===== src/rtl/conv_scheduler.sv =====
// Convolution position scheduler: walks the filter centre over every valid
// image position, waits for one allocator result per position and streams it out.
module conv_scheduler #(
  parameter int TIMEOUT = 1023
) (
  input  logic        clk,
  input  logic        rst,
  input  logic        start,
  input  logic [7:0]  cfg_width,
  input  logic [7:0]  cfg_height,
  input  logic [2:0]  cfg_filter_dim,
  input  logic [17:0] cfg_filter_bias,
  input  logic [12:0] cfg_filter_length,
  output logic [7:0]  center_x,
  output logic [7:0]  center_y,
  output logic [2:0]  filter_dim,
  output logic [17:0] filter_bias,
  output logic [12:0] filter_length,
  output logic        alloc_clear,
  input  logic        result_ready,
  input  logic [17:0] result_data,
  output logic        out_valid,
  output logic [17:0] out_data,
  output logic [15:0] out_addr,
  input  logic        out_ready,
  output logic        busy,
  output logic        done,
  output logic        err
);

  // wcnt only needs to reach TIMEOUT-1; the abort fires on the cycle it matches
  localparam int CNT_W = (TIMEOUT < 2) ? 1 : $clog2(TIMEOUT);

  typedef enum logic [2:0] {S_IDLE, S_LOAD, S_WAIT, S_EMIT, S_DONE} state_t;

  typedef struct packed {
    logic [7:0]       width;
    logic [7:0]       height;
    logic [7:0]       rad;
    logic [7:0]       cx;
    logic [7:0]       cy;
    logic [2:0]       dim;
    logic [17:0]      bias;
    logic [12:0]      len;
    logic [15:0]      addr;
    logic [17:0]      data;
    logic             valid;
    logic             clr;
    logic             busy;
    logic             done;
    logic             err;
    logic [CNT_W-1:0] wcnt;
  } regs_t;

  state_t st_q, st_nxt;
  regs_t  r_q, r_nxt;

  logic       cfg_ok;
  logic [7:0] x_last, y_last;
  logic       at_last;

  assign cfg_ok  = cfg_filter_dim[0] &&
                   ({5'd0, cfg_filter_dim} <= cfg_width) &&
                   ({5'd0, cfg_filter_dim} <= cfg_height);
  assign x_last  = r_q.width  - 8'd1 - r_q.rad;
  assign y_last  = r_q.height - 8'd1 - r_q.rad;
  assign at_last = (r_q.cx == x_last) && (r_q.cy == y_last);

  always_comb begin
    st_nxt     = st_q;
    r_nxt      = r_q;
    r_nxt.clr  = 1'b0;
    r_nxt.done = 1'b0;
    r_nxt.err  = 1'b0;
    case (st_q)
      S_IDLE: begin
        if (start) begin
          if (cfg_ok) begin
            r_nxt.width  = cfg_width;
            r_nxt.height = cfg_height;
            r_nxt.dim    = cfg_filter_dim;
            r_nxt.bias   = cfg_filter_bias;
            r_nxt.len    = cfg_filter_length;
            r_nxt.rad    = {6'd0, cfg_filter_dim[2:1]};
            r_nxt.cx     = {6'd0, cfg_filter_dim[2:1]};
            r_nxt.cy     = {6'd0, cfg_filter_dim[2:1]};
            r_nxt.addr   = 16'd0;
            r_nxt.valid  = 1'b0;
            r_nxt.busy   = 1'b1;
            r_nxt.clr    = 1'b1;
            st_nxt       = S_LOAD;
          end else begin
            r_nxt.err = 1'b1;
          end
        end
      end
      S_LOAD: begin
        r_nxt.wcnt = '0;
        st_nxt     = S_WAIT;
      end
      S_WAIT: begin
        if (result_ready) begin
          r_nxt.data  = result_data;
          r_nxt.valid = 1'b1;
          st_nxt      = S_EMIT;
        end else if (r_q.wcnt == CNT_W'(TIMEOUT - 1)) begin
          r_nxt.err  = 1'b1;
          r_nxt.busy = 1'b0;
          st_nxt     = S_IDLE;
        end else begin
          r_nxt.wcnt = r_q.wcnt + 1'b1;
        end
      end
      S_EMIT: begin
        if (out_ready) begin
          r_nxt.valid = 1'b0;
          if (at_last) begin
            st_nxt = S_DONE;
          end else begin
            r_nxt.addr = r_q.addr + 16'd1;
            if (r_q.cx == x_last) begin
              r_nxt.cx = r_q.rad;
              r_nxt.cy = r_q.cy + 8'd1;
            end else begin
              r_nxt.cx = r_q.cx + 8'd1;
            end
            r_nxt.clr = 1'b1;
            st_nxt    = S_LOAD;
          end
        end
      end
      S_DONE: begin
        r_nxt.done = 1'b1;
        r_nxt.busy = 1'b0;
        st_nxt     = S_IDLE;
      end
      default: st_nxt = S_IDLE;
    endcase
  end

  always_ff @(posedge clk or posedge rst) begin
    if (rst) begin
      st_q <= S_IDLE;
      r_q  <= '0;
    end else begin
      st_q <= st_nxt;
      r_q  <= r_nxt;
    end
  end

  assign center_x      = r_q.cx;
  assign center_y      = r_q.cy;
  assign filter_dim    = r_q.dim;
  assign filter_bias   = r_q.bias;
  assign filter_length = r_q.len;
  assign alloc_clear   = r_q.clr;
  assign out_valid     = r_q.valid;
  assign out_data      = r_q.data;
  assign out_addr      = r_q.addr;
  assign busy          = r_q.busy;
  assign done          = r_q.done;
  assign err           = r_q.err;

endmodule


===== config.mk =====
export PLATFORM = ihp-sg13g2
export DESIGN_NAME = conv_scheduler
export DESIGN_NICKNAME = d
export VERILOG_FILES = /design/src/rtl/conv_scheduler.sv
export SDC_FILE = /design/constraint.sdc
export NUM_CORES = 1
export LEC_CHECK = 0
export BUFFER_PORTS_ARGS = -buffer_cell sg13g2_buf_2
export CAP_MARGIN = 20
export CORE_MARGIN = 22
export CORE_UTILIZATION = 55
export CTS_CLUSTER_SIZE = 5
export DETAILED_ROUTE_END_ITERATION = 16
export PLACE_DENSITY = 0.88
export SYNTH_ARGS = -nofsm -noshare
export SYNTH_HDL_FRONTEND = slang
export SYNTH_SLANG_ARGS = --single-unit

===== constraint.sdc =====
create_clock -name clk -period 4.9 [get_ports clk]
set_input_delay 0 -clock clk [delete_from_list [all_inputs] [get_ports clk]]
set_output_delay 0 -clock clk [all_outputs]
set_load 0.02 [all_outputs]

==> results.md, run 1 <==
* Setup violators final at 0
* Critical path class: input port to register
* Failing checks: max-fanout violations
* Vias in the first global route at between 6000 and 7000
* Metal2 wire length at roughly 15000 um
* Synth warnings at 1
* Post-cts resize count at 0
* Fin. max-slew vios at 0
* Core box area at around 22000 sq um
* Share of the synthesized area in the top cell type at a little under half
* WL Metal3 at between 10000 and 15000 um
* Crit path arrival time at around 2.8 ns
* Post-synth top flop: dfrbpq_1
* Area contributors post-synth: dfrbpq_1, mux2_1, buf_1
* All-Layer GR Usage at 10.3%
* Post-Syn Area at about 12000 sq um
* Final Hold Fails at 0
* Post-route clock period utilization at 51.5%
* Hpwl dp at 20000 um
* Cts bufs inserted at 49
* Tightest Hold Check Type: input port to asynchronous set/reset pin
* Outcome: finished with violations
* Max cap viols at 0
* Critical path, cell by cell: dlygate4sd3_1 -> buf_2 -> nor2b_1 -> a21oi_1 -> o21ai_1 -> nand4_1 -> a21o_1 -> nor2_1 -> buf_1 -> buf_1 -> buf_1 -> mux2_1
* Initial DRT Pass Iterations at 4
* Seq/Total Area, Yosys at between 40% and 50%
* Worst-path maximum fanout at 8
* Die H at 193 um
* Setup crit end kind: register
* Tap Cells at 0
* Root buffer cell: buf_8
* Syn nets at 811
* Drt wl/cell at between 30 and 40 um
* Commonest non-fill, non-tap cells in the layout: buf_2, dfrbpq_1, dlygate4sd3_1
* Initial Util at between 50% and 60%
* P_leak at 537 nW
* VDD IR max at about 0.0026 V
* CTS clock-pin slew for the worst setup and hold paths at roughly 0.02 ns
* Vias at roughly 6000
* F_max at about 400 MHz
* Post-synth cell types at 39
* Clock Sinks at 118
* CP max stage delay at between 0.3 and 0.4 ns
* Total gr overflow at 0
* Num ports at roughly 160
* Initial antenna violation count at 0
* Worst slew margin at a little over four fifths
* Buffers added on ports at roughly 160
* Avg Inst Size Synth at 16.6 sq um
* Routability cong. at approximately 0.56
* Die Span X at 193 um
* Layout area overhead at 28.7%
* Area leader, netlist: dfrbpq_1
* RSZ-0062 raised after global routing: false
* DRT iter0 DRCs at about 460
* Delay-heaviest family, CP: buffers and inverters
* Metal4 wire length at 1620 um
* Residual DRC at 0
* Clock Path Buffers at 3
* WL final at around 29000 um
* Actual slew at the worst max-slew pin at a little under 0.4 ns
* Tmin final at between 2 and 3 ns
* Clk_skew at about 0.013 ns
* CTS tree: done
* Most common cell after layout, fill and taps aside: buf_2
* Layout net count at 1019
* Startpoint Class: input port
* Largest net degree at the start of global routing at 17
* Hold slack at 0.0140 ns
* CP max-delay cell: nand4_1
* # diodes at 0
* Post-CTS Setup Repair Bufs at 0
* Site row count at 39
* Die area at 37300 sq um
* DR vias/cell at roughly 6.5
* Power Density at 310 nW/um^2
* First-pass GRT wire length at approximately 43000 um
* Clock insertion delay at the later pin of the skew report at 0.36 ns
* Most frequent CP cell: buf_1
* Share of cells above drive strength 1 at between 20% and 30%
* CP bufs+invs at 5
* Seq cells post-synth at approximately 120
* Antenna viol nets, final at 0
* CTS H-tree depth at 5
* Top layer in use: Metal5
* Setup TNS at 0 ns
* Required time of the critical path at between 5 and 6 ns
* Mapped Cells at 738
* Max-fanout violation count at 1
[registers in the layout, indices dropped and copies added (netlist names)]
signal         cells
alloc_clear        1
busy               1
center_x           8
center_y           8
done               1
err                1
filter_bias       18
filter_dim         3
filter_length     13
out_addr          16
out_data          18
out_valid          1
r_q               26
st_q               3
[per-layer routing]
metal / vias to the layer above / track usage (%)
Metal1: 3040 / -
Metal2: 2868 / 27.1
Metal3: 249 / 14.7
Metal4: 7 / 0.732
Metal5: - / 0
[stage by stage]
step / setup slack, ns / cell area (sq um) / total power (W) / util [%] / std cells
floorplan: 2.67 / 12200 / 0.00312 / - / 738
global placement: 2.50 / 13000 / 0.00341 / 59.4 / 824
detailed placement: 2.46 / 13000 / 0.00345 / 59.4 / 824
CTS: 2.47 / 15800 / 0.00485 / 71.8 / 954
global route: 2.25 / 15800 / 0.00509 / 71.8 / 954
finish: 2.38 / 15800 / 0.00489 / 71.8 / 954
[final cells by class]
| type | instances | area [sq um] |
|---|---|---|
| clock buffer | 49 | 1500 |
| multi-input combinational | 453 | 5190 |
| inverter | 37 | 207 |
| fill | 901 | 6180 |
| sequential | 118 | 5780 |
| timing repair buffer | 287 | 3020 |
| clock inverter | 10 | 54.4 |
[report_power, final]
part	internal [W]	total [W]	switching, W
logic	0.000688	0.00152	0.000827
clock network	0.000971	0.00135	0.000381
registers	0.00182	0.00202	0.000201
[final timing paths]
kind | slack [ns] | endpoint | startpoint | cells past startpoint
max | 2.38 | filter_bias[2]$_DFFE_PP0P_ | cfg_filter_dim[1] | 12
min | 0.01 | out_data[0]$_DFFE_PP0P_ | rst | 2
min reg2reg | 0.30 | r_q[9]$_DFFE_PP0P_ | r_q[9]$_DFFE_PP0P_ | 1
min in group clk | 0.10 | center_y[0]$_DFFE_PP0P_ | cfg_filter_dim[0] | 5
max in group asynchronous | 3.84 | r_q[114]$_DFFE_PP0P_ | rst | 6
max reg2reg | 2.54 | center_y[7]$_DFFE_PP0P_ | filter_dim[1]$_DFFE_PP0P_ | 11
[cells in the mapped netlist, types with 3 or more instances]
cell type and number:
a21o_1 9, a21oi_1 29, a21oi_2 3, a221oi_1 18, a22oi_1 12, and2_1 17
and3_1 5, and4_1 14, buf_1 114, buf_2 9, buf_4 4, dfrbpq_1 118
inv_1 36, mux2_1 69, nand2_1 38, nand2b_1 18, nand3_1 33, nand3b_1 9
nand4_1 17, nor2_1 27, nor2b_1 15, nor3_1 15, nor4_1 13, o21ai_1 44
or2_1 6, or3_1 8, or4_1 8, xnor2_1 12, xor2_1 6
[worst reg2reg max path, delay by kind of cell (launching register included)]
family | cells | stage delay, ns
DFF | 1 | 0.23
and+or+nand+nor | 4 | 0.86
AOI/OAI and AO/OA | 3 | 0.44
buffers and inverters | 3 | 0.57
muxes | 1 | 0.14
[repair_timing]
action,CTS,global route
endpoints found under the setup margin,0,0
hold buffers,71,0
endpoints found under the hold margin,75,0
[logic make-up (layout without fill, tap and decap cells)]
group / count (synthesis) / in the layout / share of synthesized area, %
AOI/OAI and AO/OA: 115 / 115 / 9.90
xor gates and xnor gates: 18 / 18 / 2.13
buffers and inverters: 167 / 383 / 10.3
DFF: 118 / 118 / 47.2
muxes: 69 / 69 / 10.2
and+or+nand+nor: 251 / 251 / 20.1
Note: power is estimated with default switching activity, not from simulation.
==> run 2: changes to the inputs <==
Settings changed: CORE_UTILIZATION 55 to 50, PLACE_DENSITY 0.88 to 0.84.
Clock period 4.9 ns to 2.1 ns, I/O delays scaled along.
==> run 2 against run 1 <==
The flow still finishes with violations (max-fanout violations). Setup slack got worse by 2.2 ns. Die area rose by 7.7%. First-iteration DRC count fell by 17%. Core utilization fell by 5.9 points. Cell area rose by 1.2%. Critical endpoint is now center_y[1]$_DFFE_PP0P_. Critical path depth fell by 1. Worst hold slack improved by 0.13 ns. Total power rose by 130%. Clock-buffer cell count did not move.
==> results.md, run 2 (same netlist as run 1, synthesis figures left out) <==
* Outcome: finished with violations
* Failing checks: max-fanout violations
* Layout net count at about 1000
* Setup TNS at 0 ns
* Tightest Hold Check Type: input port to register
* # diodes at 0
* First-pass GRT wire length at around 44000 um
* Site row count at between 40 and 50
* VDD IR max at between 0.009 and 0.01 V
* DRT iter0 DRCs at approximately 380
* Setup violators final at 0
* Root buffer cell: buf_8
* Core box area at about 24000 sq um
* Clk_skew at 0.0134 ns
* Die area at about 40000 sq um
* Post-route clock period utilization at a little over 90%
* P_leak at 668 nW
* Crit Reg-Reg Startpoint: r_q[115]$_DFFE_PP0P_
* Clock Sinks at approximately 120
* Hold slack at approximately 0.14 ns
* Most common cell after layout, fill and taps aside: buf_2
* Initial DRT Pass Iterations at 4
* Die H at 200 um
* Max FFs per register at 26
* Layout area overhead at 30.3%
* Worst slew margin at between 80% and 90%
* Cts bufs inserted at between 40 and 50
* Tap Cells at 0
* RSZ-0062 raised after global routing: false
* Antenna viol nets, final at 0
* Final Hold Fails at 0
* F_max at roughly 500 MHz
* Residual DRC at 0
* Vias in the first global route at a little over 6000
* Clock insertion delay at the later pin of the skew report at roughly 0.37 ns
* Commonest non-fill, non-tap cells in the layout: buf_2, dfrbpq_1, dlygate4sd3_1
* Share of cells above drive strength 1 at a little under a quarter
* Clock Path Buffers at 3
* Buffers added on ports at 161
* Startpoint Class: register
* Crit path arrival time at 2.18 ns
* Hold_sp: cfg_filter_dim[0]
* Critical path class: register to register
* All-Layer GR Usage at under 10%
* DR vias/cell at about 6.3
* Max cap viols at 0
* Num ports at ~160
* Drt wl/cell at about 30 um
* Tmin final at a little under 2 ns
* Power Density at between 700 and 800 nW/um^2
* Worst-path maximum fanout at 8
* Max-fanout violation count at 1
* Crit path from: r_q[115]$_DFFE_PP0P_
* Die Span X at 200 um
* Initial Util at 50.6%
* Largest Register: r_q
* Setup crit end kind: register
* Total gr overflow at 0
* CTS clock-pin slew for the worst setup and hold paths at roughly 0.030 ns
* Initial antenna violation count at 0
* WL final at 29400 um
* Routability cong. at around 0.57
* Fin. max-slew vios at 0
* Required time of the critical path at 2.33 ns
* Actual slew at the worst max-slew pin at 0.336 ns
* Vias at around 6200
* CTS tree: done
* Largest net degree at the start of global routing at 17
* CTS H-tree depth at 5
* Hpwl dp at around 20000 um
## run 2: changes by cell type in the layout (fill, tap and decap cells not counted)
cell	delta
nor2_1	-1
buf_4	+1
inv_1	-1
buf_1	+8
dlygate4sd3_1	+3
nor2_2	+1
inv_2	+1
buf_2	+7
## run 2: metal layers
| layer | vias to the layer above | wire length, um | track usage (%) |
|---|---|---|---|
| Metal5 | - | 0 | 0 |
| Metal2 | 2868 | 15700 | 25.5 |
| Metal1 | 3064 | - | - |
| Metal3 | 243 | 12100 | 14.0 |
| Metal4 | 0 | 1560 | 0.665 |
## run 2: cell type report
type / count / area [sq um]
Timing Repair Buffer: 306 / 3200
Multi-Input combinational cell: 453 / 5190
Fill cell: 1060 / 8230
Sequential cell: 118 / 5780
Inverter: 37 / 209
Clock buffer: 49 / 1500
Clock inverter: 10 / 54.4
## run 2: report_power, final
part           switching [W]  internal [W]  total (W)
clock network       0.000906       0.00227    0.00317
registers           0.000447       0.00424    0.00469
logic                0.00194       0.00165    0.00360
total                0.00330       0.00816     0.0115
## run 2: repair_timing
item,4_1_cts,5_1_grt
endpoints found under the hold margin,77,0
setup buffers,0,5
setup endpoints to repair,0,21
gates resized for setup,0,1
hold buffers,74,0
## run 2: metrics by stage
step                      area (sq um)  setup WS [ns]  instances  total power, W  util (%)
final                            15900          0.147        973          0.0115      66.0
after floorplan                  12200          0.403        738         0.00726         -
after detailed placement         13100          0.128        835         0.00808      54.3
after global placement           13100          0.205        835         0.00800      54.3
after CTS                        15900          0.103        968          0.0114      65.8
after global routing             15900         0.0546        973          0.0120      66.0
## run 2: final timing paths
kind | cells after the start | slack [ns] | end
max | 11 | 0.15 | center_y[1]$_DFFE_PP0P_
min | 5 | 0.14 | out_valid$_DFFE_PP0P_
max reg2reg | 11 | 0.15 | center_y[1]$_DFFE_PP0P_
min reg2reg | 1 | 0.30 | filter_dim[0]$_DFFE_PP0P_
max in group asynchronous | 5 | 1.17 | r_q[118]$_DFFE_PP0P_
min in group asynchronous | 3 | 0.33 | out_data[0]$_DFFE_PP0P_
## run 2: critical path, stage by stage (launching register included)
cell      delay [ns]
dfrbpq_1        0.23
nand2b_1        0.17
a21o_1          0.18
mux2_1          0.14
nand4_1         0.15
nor4_2          0.15
buf_2           0.15
buf_1           0.17
buf_1           0.15
nand3_1         0.12
and2_1          0.11
o21ai_1         0.09
==> run 3: changes to the inputs <==
Settings changed: CELL_PAD_IN_SITES_DETAIL_PLACEMENT from default to 0, CELL_PAD_IN_SITES_GLOBAL_PLACEMENT from default to 2, CORE_UTILIZATION 50 to 33, PLACE_DENSITY 0.84 to 0.85, SLEW_MARGIN from default to 40.
==> run 3 against run 2 <==
Via count shrank 3.8%. Clock skew grew 0.0022 ns. Sequential power is essentially flat. First-iteration DRC count shrank 39%. Core utilization shrank 22 points. Non-clock buffer count grew 4. Cell count grew 0.41%. Total power grew 0.49%. Critical path depth shrank 1. Setup slack gained 0.057 ns. Largest cell class unchanged. The flow still finishes with violations (max-fanout violations).
==> results.md, run 3 (same netlist as run 1, synthesis figures left out) <==
* Routability cong. at just over 0.5
* Worst reg2reg path depth at 10
* Startpoint Class: register
* Largest net degree at the start of global routing at 17
* Final Non-Filler Cells at between 900 and 1000
* First-pass GRT wire length at ~45000 um
* Setup TNS at 0 ns
* Crit path arrival time at around 2.2 ns
* Setup crit end kind: register
* Worst-path maximum fanout at 8
* Max FFs per register at 26
* Layout fillers at between 2000 and 2500
* Sequential Area at a little under 6000 sq um
* Drt wl/cell at 30.5 um
* Antenna viol nets, final at 0
* Vias in the first global route at approximately 6300
* Critical path, cell by cell: nor2_2 -> nand4_1 -> and4_1 -> nor4_2 -> a221oi_1 -> buf_2 -> and2_1 -> buf_2 -> nor4_1 -> or3_1
* Delay-heaviest family, CP: simple AND/OR/NAND/NOR gates
* CP max stage delay at 0.26 ns
* CTS clock-pin slew for the worst setup and hold paths at 0.03 ns
* Die area at 56000 sq um
* Actual slew at the worst max-slew pin at a little under 0.4 ns
* All-Layer GR Usage at under 10%
* Power Density at between 700 and 800 nW/um^2
* Outcome: finished with violations
* Tap Cells at 0
* Clock Path Buffers at 3
* Cts bufs inserted at between 40 and 50
* Tmin final at approximately 1.9 ns
* Max cap viols at 0
* Initial Util at 33.6%
* Core box area at between 30000 and 40000 sq um
* Most common cell after layout, fill and taps aside: buf_2
* DR vias/cell at around 6.1
* Layout net count at about 1000
* Most frequent CP cell: buf_2
* Initial antenna violation count at 0
* Final Hold Fails at 0
* Crit Reg-Reg Startpoint: r_q[109]$_DFFE_PP0P_
* F_max at ~530 MHz
* Tightest Hold Check Type: input port to asynchronous set/reset pin
* Clock insertion delay at the later pin of the skew report at around 0.38 ns
* Die Span X at 237 um
* # diodes at 0
* Setup violators final at 0
* Num ports at 162
* Site row count at 50
* Crit path from: r_q[109]$_DFFE_PP0P_
* Die H at roughly 240 um
* Buffers added on ports at around 160
* Worst slew margin at a little over four fifths
* Required time of the critical path at roughly 2.4 ns
* Critical path class: register to register
* RSZ-0062 raised after global routing: false
* Residual DRC at 0
* Vias at approximately 5900
* Clk_skew at about 0.016 ns
* Post-route clock period utilization at 90.3%
* CTS H-tree depth at 5
* CP Depth at 10
* Initial DRT Pass Iterations at 4
* Layout area overhead at 31.3%
* Fin. max-slew vios at 0
* CTS tree: done
* Share of cells above drive strength 1 at about a quarter
* Clock Sinks at around 120
* CP max-delay cell: nand4_1
* P_leak at about 1400 nW
* Failing checks: max-fanout violations
* Multi-input gate area at around 5200 sq um
* DRT iter0 DRCs at around 230
* WL final at 29800 um
* CP bufs+invs at 2
* Max-fanout violation count at 1
* Root buffer cell: buf_8
* Total gr overflow at 0
* Hpwl dp at 22000 um
* Commonest non-fill, non-tap cells in the layout: buf_2, dfrbpq_1, dlygate4sd3_1
* Largest Register: r_q
* Placed cells at 841
* VDD IR max at ~0.0079 V
==> run 3: changes by cell type in the layout (fill, tap and decap cells not counted) <==
cell	before	now
buf_8	33	40
buf_2	168	171
buf_1	63	60
dlygate4sd3_1	74	71
nor2_2	2	1
nor2_1	26	27
==> run 3: through the flow <==
step	total power [W]	util, %	setup WS [ns]	instance area (sq um)	hold slack, ns
4_1_cts	0.0116	44.0	0.0991	16000	0.0385
6_report	0.0115	44.2	0.204	16100	0.0473
5_1_grt	0.0121	44.2	0.0664	16100	0.0742
3_3_place_gp	0.00823	36.5	0.165	13300	0.171
2_1_floorplan	0.00726	-	0.403	12200	0.0956
3_5_place_dp	0.00825	36.5	0.132	13300	0.180
==> run 3: final timing paths <==
| path | end | slack (ns) |
|---|---|---|
| max | out_addr[6]$_DFFE_PP0P_ | 0.20 |
| min | center_x[3]$_DFFE_PP0P_ | 0.05 |
| min in group clk | out_addr[11]$_DFFE_PP0P_ | 0.17 |
| max in group asynchronous | out_data[3]$_DFFE_PP0P_ | 1.45 |
| max reg2reg | out_addr[6]$_DFFE_PP0P_ | 0.20 |
| min reg2reg | filter_dim[0]$_DFFE_PP0P_ | 0.28 |
==> run 3: routing by layer <==
| metal | track usage (%) | share of wire (%) | vias up | wire length, um |
|---|---|---|---|---|
| Metal3 | 11.6 | 46 | 85 | 13800 |
| Metal4 | 0.127 | 1.6 | 0 | 481 |
| Metal1 | - | - | 3078 | - |
| Metal5 | 0 | 0 | - | 0 |
| Metal2 | 16.9 | 52 | 2776 | 15500 |
==> run 3: timing repair <==
| action | in CTS | in global routing |
|---|---|---|
| endpoints found under the setup margin | 0 | 16 |
| resized for setup | 0 | 0 |
| setup buffers | 0 | 6 |
| hold buffers | 71 | 0 |
| endpoints found under the hold margin | 77 | 0 |
==> run 3: power by group <==
group          internal [W]  switching, W
logic               0.00175       0.00191
registers           0.00424      0.000429
clock network       0.00227      0.000909
total               0.00826       0.00325
==> run 3: final cells by class <==
type,instances,area share (%)
Clock buffer,49,9.36
Clock inverter,10,0.339
Inverter,37,1.30
Multi-Input combinational cell,453,32.3
Sequential cell,118,36.0
Timing Repair Buffer,310,20.7
==> run 3: tightest hold or removal path, cell delays in order <==
cell,delay [ns]
buf_2,0.06
inv_2,0.09
buf_1,0.14
